## src/rtl/exmem_latch_if.sv

```systemverilog
// EX/MEM latch bus: EX-side inputs, MEM-side registered outputs and the
// combinational data-cache busy indication.
interface exmem_latch_if;
    // EX-stage inputs
    logic        ihit;
    logic        dhit;
    logic        flush;
    logic        valid_in;
    logic        regWEN_in;
    logic [1:0]  memOp_in;
    logic        dREN_in;
    logic        dWEN_in;
    logic        halt_in;
    logic [4:0]  wsel_in;
    logic [31:0] aluout_in;
    logic [31:0] rdat2_in;
    logic [31:0] pc_in;
    logic [15:0] imm_in;

    // MEM-stage outputs
    logic        valid_out;
    logic        regWEN_out;
    logic [1:0]  memOp_out;
    logic        dREN_out;
    logic        dWEN_out;
    logic        halt_out;
    logic [4:0]  wsel_out;
    logic [31:0] aluout_out;
    logic [31:0] rdat2_out;
    logic [31:0] pc_out;
    logic [15:0] imm_out;
    logic        mem_busy;

    modport master (
        output ihit, dhit, flush, valid_in, regWEN_in, memOp_in, dREN_in,
               dWEN_in, halt_in, wsel_in, aluout_in, rdat2_in, pc_in, imm_in,
        input  valid_out, regWEN_out, memOp_out, dREN_out, dWEN_out,
               halt_out, wsel_out, aluout_out, rdat2_out, pc_out, imm_out,
               mem_busy
    );

    modport slave (
        input  ihit, dhit, flush, valid_in, regWEN_in, memOp_in, dREN_in,
               dWEN_in, halt_in, wsel_in, aluout_in, rdat2_in, pc_in, imm_in,
        output valid_out, regWEN_out, memOp_out, dREN_out, dWEN_out,
               halt_out, wsel_out, aluout_out, rdat2_out, pc_out, imm_out,
               mem_busy
    );
endinterface

```

## src/rtl/exmem_latch.sv

```systemverilog
// EX/MEM pipeline register with stall, flush, dcache request hold,
// sticky halt and a wrapping count of captured valid instructions.
module exmem_latch #(
    parameter int unsigned CNT_W = 32
) (
    input  logic             CLK,
    input  logic             RST,
    exmem_latch_if.slave     bus,
    output logic [CNT_W-1:0] cnt_out
);

    typedef struct packed {
        logic        valid;
        logic        reg_wen;
        logic [1:0]  mem_op;
        logic        dren;
        logic        dwen;
        logic        halt;
        logic [4:0]  wsel;
        logic [31:0] aluout;
        logic [31:0] rdat2;
        logic [31:0] pc;
        logic [15:0] imm;
    } stage_t;

    stage_t           stage_q, stage_d;
    logic [CNT_W-1:0] cnt_q, cnt_d;
    logic             mem_busy;
    logic             advance;

    assign mem_busy = stage_q.dren | stage_q.dwen;
    assign advance  = bus.ihit & ~stage_q.halt & (~mem_busy | bus.dhit);

    // Next-state priority: halt, flush, advance, dhit clear, hold
    always_comb begin
        stage_d = stage_q;
        cnt_d   = cnt_q;
        if (stage_q.halt) begin
            // Halted contents are frozen, but an outstanding request must still retire
            if (bus.dhit) begin
                stage_d.dren = 1'b0;
                stage_d.dwen = 1'b0;
            end
        end else if (bus.flush) begin
            stage_d = '0;
        end else if (advance) begin
            stage_d.valid   = bus.valid_in;
            stage_d.reg_wen = bus.regWEN_in;
            stage_d.mem_op  = bus.memOp_in;
            stage_d.dren    = bus.dREN_in;
            stage_d.dwen    = bus.dWEN_in;
            stage_d.halt    = bus.halt_in;
            stage_d.wsel    = bus.wsel_in;
            stage_d.aluout  = bus.aluout_in;
            stage_d.rdat2   = bus.rdat2_in;
            stage_d.pc      = bus.pc_in;
            stage_d.imm     = bus.imm_in;
            if (bus.valid_in) begin
                cnt_d = cnt_q + 1'b1;
            end
        end else if (bus.dhit) begin
            stage_d.dren = 1'b0;
            stage_d.dwen = 1'b0;
        end
    end

    // Pipeline register and counter state, asynchronously cleared
    always_ff @(posedge CLK or posedge RST) begin
        if (RST) begin
            stage_q <= '0;
            cnt_q   <= '0;
        end else begin
            stage_q <= stage_d;
            cnt_q   <= cnt_d;
        end
    end

    assign bus.valid_out  = stage_q.valid;
    assign bus.regWEN_out = stage_q.reg_wen;
    assign bus.memOp_out  = stage_q.mem_op;
    assign bus.dREN_out   = stage_q.dren;
    assign bus.dWEN_out   = stage_q.dwen;
    assign bus.halt_out   = stage_q.halt;
    assign bus.wsel_out   = stage_q.wsel;
    assign bus.aluout_out = stage_q.aluout;
    assign bus.rdat2_out  = stage_q.rdat2;
    assign bus.pc_out     = stage_q.pc;
    assign bus.imm_out    = stage_q.imm;
    assign bus.mem_busy   = mem_busy;
    assign cnt_out        = cnt_q;

endmodule

```

## src/flat_wrapper.sv

```systemverilog
// flat-port wrapper written by rule: the top's interface ports become plain ports
module exmem_latch_flat 
#(
    parameter int unsigned CNT_W = 32
)
  (CLK, RST, cnt_out, bus_ihit, bus_dhit, bus_flush, bus_valid_in, bus_regWEN_in, bus_memOp_in, bus_dREN_in, bus_dWEN_in, bus_halt_in, bus_wsel_in, bus_aluout_in, bus_rdat2_in, bus_pc_in, bus_imm_in, bus_valid_out, bus_regWEN_out, bus_memOp_out, bus_dREN_out, bus_dWEN_out, bus_halt_out, bus_wsel_out, bus_aluout_out, bus_rdat2_out, bus_pc_out, bus_imm_out, bus_mem_busy);
  exmem_latch_if bus_i ();
  input  logic CLK;
  input  logic RST;
  output logic [CNT_W-1:0] cnt_out;
  input wire logic [$bits(bus_i.ihit)-1:0] bus_ihit;
  input wire logic [$bits(bus_i.dhit)-1:0] bus_dhit;
  input wire logic [$bits(bus_i.flush)-1:0] bus_flush;
  input wire logic [$bits(bus_i.valid_in)-1:0] bus_valid_in;
  input wire logic [$bits(bus_i.regWEN_in)-1:0] bus_regWEN_in;
  input wire logic [$bits(bus_i.memOp_in)-1:0] bus_memOp_in;
  input wire logic [$bits(bus_i.dREN_in)-1:0] bus_dREN_in;
  input wire logic [$bits(bus_i.dWEN_in)-1:0] bus_dWEN_in;
  input wire logic [$bits(bus_i.halt_in)-1:0] bus_halt_in;
  input wire logic [$bits(bus_i.wsel_in)-1:0] bus_wsel_in;
  input wire logic [$bits(bus_i.aluout_in)-1:0] bus_aluout_in;
  input wire logic [$bits(bus_i.rdat2_in)-1:0] bus_rdat2_in;
  input wire logic [$bits(bus_i.pc_in)-1:0] bus_pc_in;
  input wire logic [$bits(bus_i.imm_in)-1:0] bus_imm_in;
  output wire logic [$bits(bus_i.valid_out)-1:0] bus_valid_out;
  output wire logic [$bits(bus_i.regWEN_out)-1:0] bus_regWEN_out;
  output wire logic [$bits(bus_i.memOp_out)-1:0] bus_memOp_out;
  output wire logic [$bits(bus_i.dREN_out)-1:0] bus_dREN_out;
  output wire logic [$bits(bus_i.dWEN_out)-1:0] bus_dWEN_out;
  output wire logic [$bits(bus_i.halt_out)-1:0] bus_halt_out;
  output wire logic [$bits(bus_i.wsel_out)-1:0] bus_wsel_out;
  output wire logic [$bits(bus_i.aluout_out)-1:0] bus_aluout_out;
  output wire logic [$bits(bus_i.rdat2_out)-1:0] bus_rdat2_out;
  output wire logic [$bits(bus_i.pc_out)-1:0] bus_pc_out;
  output wire logic [$bits(bus_i.imm_out)-1:0] bus_imm_out;
  output wire logic [$bits(bus_i.mem_busy)-1:0] bus_mem_busy;
  assign bus_i.ihit = bus_ihit;
  assign bus_i.dhit = bus_dhit;
  assign bus_i.flush = bus_flush;
  assign bus_i.valid_in = bus_valid_in;
  assign bus_i.regWEN_in = bus_regWEN_in;
  assign bus_i.memOp_in = bus_memOp_in;
  assign bus_i.dREN_in = bus_dREN_in;
  assign bus_i.dWEN_in = bus_dWEN_in;
  assign bus_i.halt_in = bus_halt_in;
  assign bus_i.wsel_in = bus_wsel_in;
  assign bus_i.aluout_in = bus_aluout_in;
  assign bus_i.rdat2_in = bus_rdat2_in;
  assign bus_i.pc_in = bus_pc_in;
  assign bus_i.imm_in = bus_imm_in;
  assign bus_valid_out = bus_i.valid_out;
  assign bus_regWEN_out = bus_i.regWEN_out;
  assign bus_memOp_out = bus_i.memOp_out;
  assign bus_dREN_out = bus_i.dREN_out;
  assign bus_dWEN_out = bus_i.dWEN_out;
  assign bus_halt_out = bus_i.halt_out;
  assign bus_wsel_out = bus_i.wsel_out;
  assign bus_aluout_out = bus_i.aluout_out;
  assign bus_rdat2_out = bus_i.rdat2_out;
  assign bus_pc_out = bus_i.pc_out;
  assign bus_imm_out = bus_i.imm_out;
  assign bus_mem_busy = bus_i.mem_busy;
  exmem_latch #(.CNT_W(CNT_W)) u_core (.CLK(CLK), .RST(RST), .bus(bus_i), .cnt_out(cnt_out));
endmodule
```

## config.mk

```make
export PLATFORM = asap7
export DESIGN_NAME = exmem_latch_flat
export DESIGN_NICKNAME = d
export VERILOG_FILES = /design/src/rtl/exmem_latch_if.sv /design/src/rtl/exmem_latch.sv /design/src/flat_wrapper.sv
export SDC_FILE = /design/constraint.sdc
export NUM_CORES = 1
export LEC_CHECK = 0
export BUFFER_PORTS_ARGS = -buffer_cell BUFx2_ASAP7_75t_R
export CAP_MARGIN = 20
export CELL_PAD_IN_SITES_DETAIL_PLACEMENT = 1
export CELL_PAD_IN_SITES_GLOBAL_PLACEMENT = 2
export CORE_ASPECT_RATIO = 0.6
export CORE_MARGIN = 1.2
export CORE_UTILIZATION = 35
export CORNER = BC
export DETAILED_ROUTE_END_ITERATION = 8
export PLACE_DENSITY = 0.89
export SLEW_MARGIN = 20
export SYNTH_ARGS = -nofsm -noshare
export SYNTH_HDL_FRONTEND = slang
export SYNTH_SLANG_ARGS = --single-unit
export TNS_END_PERCENT = 1
```

## constraint.sdc

```tcl
# times in ps, capacitances in fF
create_clock -name CLK -period 500 [get_ports CLK]
set_input_delay 50 -clock CLK [delete_from_list [all_inputs] [get_ports CLK]]
set_output_delay 50 -clock CLK [all_outputs]
set_load 5 [all_outputs]
```

==> flow_summary.ini, run 1 <==
[drt]
wl_per_cell_um = 2.424
drc_errors = 0
drt-total-wl_um = 2890
vias = 7909
drtPass1Iterations = 3
via_per_inst = 6.635
drt_iter0_drc = 171
drtAntennaViolNets = 0

[critical_path]
setup.worst_path.end_class = flip-flop
worstPathArrival_ps = 329
startpoint_type = flip-flop
crit_type = reg -> reg
required_ps = 543
cp_max_fo = 68

[flow_run]
drv_cap = 0

[clock_network]
cts_tree = done
root_buffer = BUFx8
cts_resized = 0
insertion_delay_ps = 59
cts-hold-fix-buffers = 61
cts_buffers = 17
htree_levels = 4
clock_sinks = 156
ctsLongestPathBuffers = 2
postCtsSetupBuffers = 0
clk_pin_slew_ps = 10

[yosys]
ys_seq_elements = 156
synth_ff_type = DFFASRHQNx1
syn_avg_cell_area_um2 = 0.1682
synth-seq-area-share = 0.6092
yosys_warnings = 1
syn_area_um2 = 97.07
async_reset_ff_frac = 1.000
synth.distinct_cells = 25
synth_cells = 577

[power]
powerDensity_mw_per_mm2 = 13810
p_leak_nw = 61.15
vdd_drop_max_mv = 7.311
power_mw = 1.915

[finish]
finalNonFillerCells = 1192
antenna-diode-count = 0
areaGrowthSynthToFinish_pct = 42.88
fill_cells = 1801
multi_input_area_um2 = 28.55
layout_common_cells = 362 x BUFx2, 159 x INVx1, 156 x DFFASRHQNx1, 156 x TIEHIx1, 120 x AO22x1
layout_commonest_cell = BUFx2
drive_above_1_share = 0.3934
seqCellArea_um2 = 59.14
nNetsFinal = 1214

[sta]
fin_skew_ps = 4.244
fmax_mhz = 3503
rsz0062_at_grt = false
fin_hold_ws_ps = 2.301
setup_tns_ps = 0
slew_violations = 0
fin_ws_ps = 214.5
max_slew_margin = 0.3590
period_share = 0.5710
final-hold-violation-count = 0
tightestPinTransition_ps = 205.1
setup_viol = 0
period_needed_ps = 285.5

[global_routing]
overflow = 0
grt_util_all_layers = 0.09428
grt_pass1_vias = 7418
grt_max_degree = 72
grt_first_pass_wirelength_um = 4276

[floorplan]
rows = 47
placeableCoreArea_um2 = 272.0
initial_core_util = 0.3568
num_io_pins = 286
die_w_um = 23.90
dieArea_um2 = 365.7
die_y_um = 15.30

[placement]
numPortBuffers = 285
dp.final_hpwl_um = 2025
gp_congestion = 0.5480
pre_cts_ws_ps = 223.3
dp.cells = 1083

[min_path]
min_path_type = in -> async

[outcome]
outcome = complete, no violations
[layer usage]
metal	track usage	vias to the layer above	wire length [µm]
M7	0	-	0
M6	0	0	0
M2	0.2179	4323	1094
M4	0.06545	173	479
M5	0.03342	2	166
M1	-	2750	-
M3	0.1538	661	1149
[critical path, stage by stage (launching register included)]
cell and delay, ps:
DFFASRHQNx1 56, AO21x1 24, AO21x1 20, NAND2x2 55, BUFx6f 34, AO22x1 32
[path summary, 6_finish.rpt]
| path | startpoint | endpoint | slack [ps] | cells after the start |
|---|---|---|---|---|
| min reg2reg | u_core.cnt_out[29] | u_core.cnt_out[29] | 41 | 1 |
| max | u_core.bus.dREN_out | u_core.bus.wsel_out[4] | 215 | 5 |
| min | RST | u_core.bus.aluout_out[24] | 2 | 2 |
| min in group CLK | bus_rdat2_in[29] | u_core.bus.rdat2_out[29] | 2 | 2 |
| max in group asynchronous | RST | u_core.bus.rdat2_out[30] | 376 | 3 |
| max reg2reg | u_core.bus.dREN_out | u_core.bus.wsel_out[4] | 215 | 5 |
[final cells by class]
cell class / count / area share
Clock buffer: 26 / 0.05088
Clock inverter: 6 / 0.003679
Inverter: 160 / 0.05067
Multi-Input combinational cell: 228 / 0.2058
Sequential cell: 156 / 0.4264
Tap cell: 94 / 0.01976
Tie cell: 156 / 0.04920
Timing Repair Buffer: 366 / 0.1936
[sequential cells by signal, indices dropped and copies added (netlist names)]
name / cells
u_core.bus.aluout_out: 32
u_core.bus.pc_out: 32
u_core.bus.rdat2_out: 32
u_core.cnt_out: 32
u_core.bus.imm_out: 16
u_core.bus.wsel_out: 5
u_core.bus.memOp_out: 2
u_core.bus.dREN_out: 1
u_core.bus.dWEN_out: 1
u_core.bus.halt_out: 1
u_core.bus.regWEN_out: 1
u_core.bus.valid_out: 1
[synthesized netlist by cell type (all sizes together) (4+ instances only)]
cell type  count  area share
INV          160       0.072
DFFASRHQN    156        0.61
AO22         120        0.16
BUF           32       0.025
XNOR2         30       0.051
OR4           18       0.019
OR5           14       0.017
OR3           12       0.011
NOR2           7      0.0063
OR2            6      0.0054
AO21           4      0.0036
NAND2          4      0.0036
[report_power, final]
group          switching (mW)  internal [mW]  leakage (nW)
logic                   0.439          0.258          37.3
registers              0.0575          0.546          16.5
clock network           0.210          0.405          7.34
total                   0.706           1.21          61.1
[cells by family (layout without fill, tap and decap cells)]
family,count (synthesis),in the layout,share of synthesized area
buffers and inverters,192,558,0.09703
DFF,156,156,0.6092
AOI/OAI and AO/OA,130,130,0.1733
and+or+nand+nor,68,68,0.06894
xor gates and xnor gates,30,30,0.05107
other,1,156,0.0004506
[through the flow]
stage	utilization	cell area (µm²)
2_1_floorplan	-	103.9
3_3_place_gp	0.4614	125.5
3_5_place_dp	0.4614	125.5
4_1_cts	0.5055	137.5
5_1_grt	0.5098	138.7
6_report	0.5098	138.7
Power figures use the tool's default switching activity.
==> inputs of run 2 (changes only) <==
--- a/config.mk
+++ b/config.mk
@@ -5,16 +5,17 @@
 export SDC_FILE = /design/constraint.sdc
 export NUM_CORES = 1
 export LEC_CHECK = 0
+export ABC_AREA = 1
 export BUFFER_PORTS_ARGS = -buffer_cell BUFx2_ASAP7_75t_R
 export CAP_MARGIN = 20
 export CELL_PAD_IN_SITES_DETAIL_PLACEMENT = 1
 export CELL_PAD_IN_SITES_GLOBAL_PLACEMENT = 2
 export CORE_ASPECT_RATIO = 0.6
 export CORE_MARGIN = 1.2
-export CORE_UTILIZATION = 35
+export CORE_UTILIZATION = 33
 export CORNER = BC
 export DETAILED_ROUTE_END_ITERATION = 8
-export PLACE_DENSITY = 0.89
+export PLACE_DENSITY = 0.85
 export SLEW_MARGIN = 20
 export SYNTH_ARGS = -nofsm -noshare
 export SYNTH_HDL_FRONTEND = slang
==> constraint.sdc (replaced) <==
# times in ps, capacitances in fF
create_clock -name CLK -period 290 [get_ports CLK]
set_input_delay 29 -clock CLK [delete_from_list [all_inputs] [get_ports CLK]]
set_output_delay 29 -clock CLK [all_outputs]
set_load 5 [all_outputs]
==> flow_summary.ini, run 2 <==
[outcome]
outcome = complete, no violations

[floorplan]
num_io_pins = 286
die_w_um = 25.39
rows = 50
die_y_um = 16.20
dieArea_um2 = 411.2
placeableCoreArea_um2 = 309.8
initial_core_util = 0.3378

[sta]
setup_viol = 0
period_needed_ps = 237.9
tightestPinTransition_ps = 186.0
max_slew_margin = 0.4187
slew_violations = 0
setup_tns_ps = 0
rsz0062_at_grt = false
fin_skew_ps = 5.226
final-hold-violation-count = 0
fin_ws_ps = 52.08
fmax_mhz = 4203
period_share = 0.8204
fin_hold_ws_ps = 3.082

[yosys]
synth_largest_area_cell = DFFASRHQNx1
synth_cells = 679
synth_top_area_share = 0.5650
ys_seq_elements = 156
async_reset_ff_frac = 1.000
yosys_warnings = 1
syn_avg_cell_area_um2 = 0.1542
synth.distinct_cells = 26
syn_area_um2 = 104.7
yosys-top-cells-area = DFFASRHQNx1 56%, AO32x1 13%, INVx1 7.0%
synth_ff_type = DFFASRHQNx1
synth-seq-area-share = 0.5650
yosysMostFrequentCell = INVx1
synthTopCellsByCount = 167 x INVx1, 156 x DFFASRHQNx1, 121 x AO32x1

[drt]
wl_m3_um = 1651
drt_iter0_drc = 288
drtAntennaViolNets = 0
wl_per_cell_um = 2.440
via_per_inst = 6.517
drt-total-wl_um = 3609
vias = 9639
m4_length_um = 416
drc_errors = 0
drtPass1Iterations = 4
wl_m2_um = 1323

[clock_network]
ctsLongestPathBuffers = 2
clk_pin_slew_ps = 11
htree_levels = 4
insertion_delay_ps = 60
postCtsSetupBuffers = 0
cts_tree = done
clock_sinks = 156
cts_buffers = 17
root_buffer = BUFx8

[critical_path]
crit_buf_inv = 1
ff2ff_path_depth = 6
crit_path_top_delay_cell = DFFASRHQNx1
required_ps = 341
setup.worst_path.end_class = flip-flop
startpoint = u_core.bus.halt_out
endpoint = u_core.bus.aluout_out[27]
rr_endpoint = u_core.bus.aluout_out[27]
startpoint_type = flip-flop
rr_startpoint = u_core.bus.halt_out
path_depth = 6
critPathMaxStageDelay_ps = 53
cp_cell_sequence = NAND2x2 > NOR2x2 > NAND2x2 > NOR2x2 > BUFx6f > AO32x1
r2r_slack_ps = 52
worstPathArrival_ps = 289
path_delay_family = simple AND/OR/NAND/NOR gates
cp_max_fo = 69
crit_type = reg -> reg

[flow_run]
drv_cap = 0

[power]
power_mw = 2.956
p_leak_nw = 77.84
vdd_drop_max_mv = 5.928
powerDensity_mw_per_mm2 = 18520

[global_routing]
grt_util_all_layers = 0.1047
grt_first_pass_wirelength_um = 5351
overflow = 0
grt_max_degree = 122
grt_pass1_vias = 9167

[finish]
drive_above_1_share = 0.4627
antenna-diode-count = 0
areaGrowthSynthToFinish_pct = 52.53
nNetsFinal = 1495
finalNonFillerCells = 1479
fill_cells = 2206
layout_commonest_cell = BUFx2
layout_common_cells = 545 x BUFx2, 165 x INVx1, 156 x DFFASRHQNx1, 156 x TIEHIx1, 121 x AO32x1

[placement]
numPortBuffers = 285
dp.cells = 1188
pre_cts_ws_ps = 69.04
dp.final_hpwl_um = 2355
gp_congestion = 0.5514

[min_path]
min_path_type = in -> reg
## run 2: cell types whose count changed after synthesis, sizes merged, moves of 7 or more
cell	previous run	this run
AND2	1	11
AO22	120	0
AO32	0	121
BUF	32	40
INV	160	170
NAND2	4	61
NOR2	7	63
NOR3	0	7
OR3	12	0
OR4	18	0
OR5	14	0
XNOR2	30	0
XOR2	0	27
## run 2: worst register-to-register path: stages (launching register included)
cell and delay, ps:
DFFASRHQNx1 53, NAND2x2 17, NOR2x2 17, NAND2x2 15
NOR2x2 23, BUFx6f 27, AO32x1 79
## run 2: worst min-delay path by stage
stage                     start                        to  slack [ps]  depth (start not counted)
3_3_place_gp   bus_rdat2_in[21]  u_core.bus.rdat2_out[21]          42                          2
4_1_cts            bus_pc_in[0]      u_core.bus.pc_out[0]         -19                          2
6_report          bus_pc_in[17]     u_core.bus.pc_out[17]           3                          4
3_5_place_dp   bus_rdat2_in[20]  u_core.bus.rdat2_out[20]          42                          2
2_1_floorplan  bus_aluout_in[0]  u_core.bus.aluout_out[0]          31                          1
5_1_grt         bus_memOp_in[1]   u_core.bus.memOp_out[1]           2                          4
## run 2: logic make-up (layout without fill, tap and decap cells)
family,count (synthesis),in the layout,synth area share
XOR/XNOR,27,27,0.04179
buffers and inverters,210,755,0.1015
flip-flops,156,156,0.5650
other,1,156,0.0004179
AO/OA/AOI/OAI,134,134,0.1485
AND/OR/NAND/NOR,151,151,0.1428
## run 2: per-layer routing
metal  part of all wire  GRT usage  up-vias
M1                    -          -     3441
M2                 0.37     0.2352     5216
M3                 0.46     0.2006      786
M4                 0.12    0.04134      196
M5                0.060    0.03862        0
M6                    0          0        0
M7                    0          0        -
## run 2: power by group
group / internal [mW] / switching [mW] / total [mW]
Sequential: 0.828 / 0.0699 / 0.898
Clock: 0.620 / 0.401 / 1.02
Combinational: 0.391 / 0.645 / 1.04
## run 2: layout make-up
class	instances	area, µm²	share of cell area
sequential	156	59.14	0.3704
clock buffer	21	6.022	0.03772
timing repair buffer	553	40.79	0.2555
inverter	170	7.523	0.04712
tie	156	6.823	0.04274
tap	100	2.916	0.01826
clock inverter	11	1.575	0.009863
multi-input combinational	312	34.86	0.2184
## run 2: what timing repair did
item / in CTS / in global routing
endpoints found under the hold margin: 149 / 6
hold buffers: 245 / 14
gates resized for setup: 0 / 0
## run 2: stage by stage
stage	instance area [µm²]	util
5_1_grt	159.7	0.5153
3_5_place_dp	133.2	0.4298
2_1_floorplan	111.5	-
4_1_cts	158.6	0.5120
6_report	159.7	0.5153
3_3_place_gp	133.2	0.4298
==> inputs of run 3 (changes only) <==
==> constraint.sdc (replaced) <==
# times in ps, capacitances in fF
create_clock -name CLK -period 240 [get_ports CLK]
set_input_delay 24 -clock CLK [delete_from_list [all_inputs] [get_ports CLK]]
set_output_delay 24 -clock CLK [all_outputs]
set_load 5 [all_outputs]
==> flow_summary.ini, run 3 (synthesis gave the netlist of run 2 again) <==
[outcome]
outcome = complete, no violations

[power]
p_int_mw = 2.357
combPwrFrac = 0.380
p_leak_nw = 84.02
power.switching_mw = 1.406
vdd_drop_max_mv = 7.914
powerDensity_mw_per_mm2 = 22470
power_frac_seq = 0.290
clkPwrFrac = 0.330
swShare = 0.3736

[sta]
setup_viol = 0
tightestPinTransition_ps = 155.9
max_slew_margin = 0.5128
fin_hold_ws_ps = 1.239
rsz0062_at_grt = false
fmax_mhz = 4442
final-hold-violation-count = 0
fin_skew_ps = 5.564
period_share = 0.9380
setup_tns_ps = 0
period_needed_ps = 225.1
slew_violations = 0
fin_ws_ps = 14.88

[critical_path]
ff2ff_path_depth = 6
required_ps = 284
setup.worst_path.end_class = flip-flop
startpoint_type = flip-flop
worstPathArrival_ps = 270
crit_type = reg -> reg
cp_max_fo = 71

[finish]
areaGrowthSynthToFinish_pct = 59.98
finalNonFillerCells = 1589
layout_common_cells = 650 x BUFx2, 165 x INVx1, 156 x DFFASRHQNx1, 156 x TIEHIx1, 121 x AO32x1
layout_commonest_cell = BUFx2
drive_above_1_share = 0.5024
nNetsFinal = 1605
antenna-diode-count = 0

[floorplan]
num_io_pins = 286
initial_core_util = 0.3378
placeableCoreArea_um2 = 309.8
rows = 50
die_y_um = 16.20
dieArea_um2 = 411.2
die_w_um = 25.39

[clock_network]
ctsLongestPathBuffers = 2
clock_sinks = 156
clk_pin_slew_ps = 12
cts_resized = 0
insertion_delay_ps = 60
root_buffer = BUFx8
cts_buffers = 17
htree_levels = 4
cts_tree = done

[placement]
pre_cts_ws_ps = 38.16
dp.final_hpwl_um = 2371
dp.cells = 1193
numPortBuffers = 285
gp_congestion = 0.5590

[flow_run]
drv_cap = 0

[drt]
wl_per_cell_um = 2.537
m4_length_um = 456
wl_m2_um = 1398
vias = 10388
drtAntennaViolNets = 0
drt-total-wl_um = 4031
drt_iter0_drc = 261
via_per_inst = 6.537
drtPass1Iterations = 4
wl_m3_um = 1949
drc_errors = 0

[global_routing]
overflow = 0
grt_first_pass_wirelength_um = 5348
grt_pass1_vias = 9144
grt_util_all_layers = 0.1048
grt_max_degree = 72

[min_path]
min_path_type = in -> async
==> run 3: cell count changes in the layout (fill, tap and decap cells not counted), sizes merged <==
| cell | before | now |
|---|---|---|
| CKINVDC | 2 | 1 |
| BUF | 574 | 685 |
==> run 3: through the flow <==
step | total power, mW | utilization | instance area (µm²)
finish | 3.763 | 0.5405 | 167.5
global route | 3.862 | 0.5405 | 167.5
CTS | 3.638 | 0.5127 | 158.8
detailed placement | 2.227 | 0.4311 | 133.6
global placement | 2.220 | 0.4311 | 133.6
floorplan | 1.885 | - | 111.5
==> run 3: layer usage <==
layer | up-vias | global-route usage
M1 | 3662 | -
M2 | 5662 | 0.2307
M3 | 846 | 0.2009
M4 | 216 | 0.04686
M5 | 2 | 0.03773
M6 | 0 | 0
M7 | - | 0
==> run 3: worst max-delay path, cell delays in order (launching register included) <==
cell         delay (ps)
DFFASRHQNx1          53
NAND2x2              17
NOR2x2               17
NAND2x2              17
BUFx6f               21
AO32x1               31
BUFx2                15
==> run 3: worst paths after layout <==
check / from / slack (ps) / end
max: u_core.bus.halt_out / 15 / u_core.bus.aluout_out[14]
min: RST / 1 / u_core.bus.rdat2_out[30]
max reg2reg: u_core.bus.halt_out / 15 / u_core.bus.aluout_out[14]
min reg2reg: u_core.cnt_out[26] / 47 / u_core.cnt_out[26]
max in group asynchronous: RST / 129 / u_core.bus.rdat2_out[28]
min in group CLK: bus_aluout_in[16] / 2 / u_core.bus.aluout_out[16]
==> run 3: area by class of cell <==
type,count,area (µm²)
Tap cell,100,2.916
Tie cell,156,6.823
Inverter,170,7.523
Fill cell,2309,142.4
Multi-Input combinational cell,312,34.86
Clock inverter,10,1.166
Timing Repair Buffer,663,48.83
Sequential cell,156,59.14
Clock buffer,22,6.197
==> run 3: power by group through the flow <==
stage	combinational, mW	sequential, mW	clock, mW
floorplan	0.794	1.09	0
CTS	1.31	1.08	1.24
finish	1.43	1.09	1.24
global placement	1.13	1.09	0
global route	1.48	1.10	1.28
detailed placement	1.13	1.10	0
==> run 3: timing repair <==
item	CTS	global route
setup buffers	0	0
endpoints found under the hold margin	156	69
hold buffers	246	118
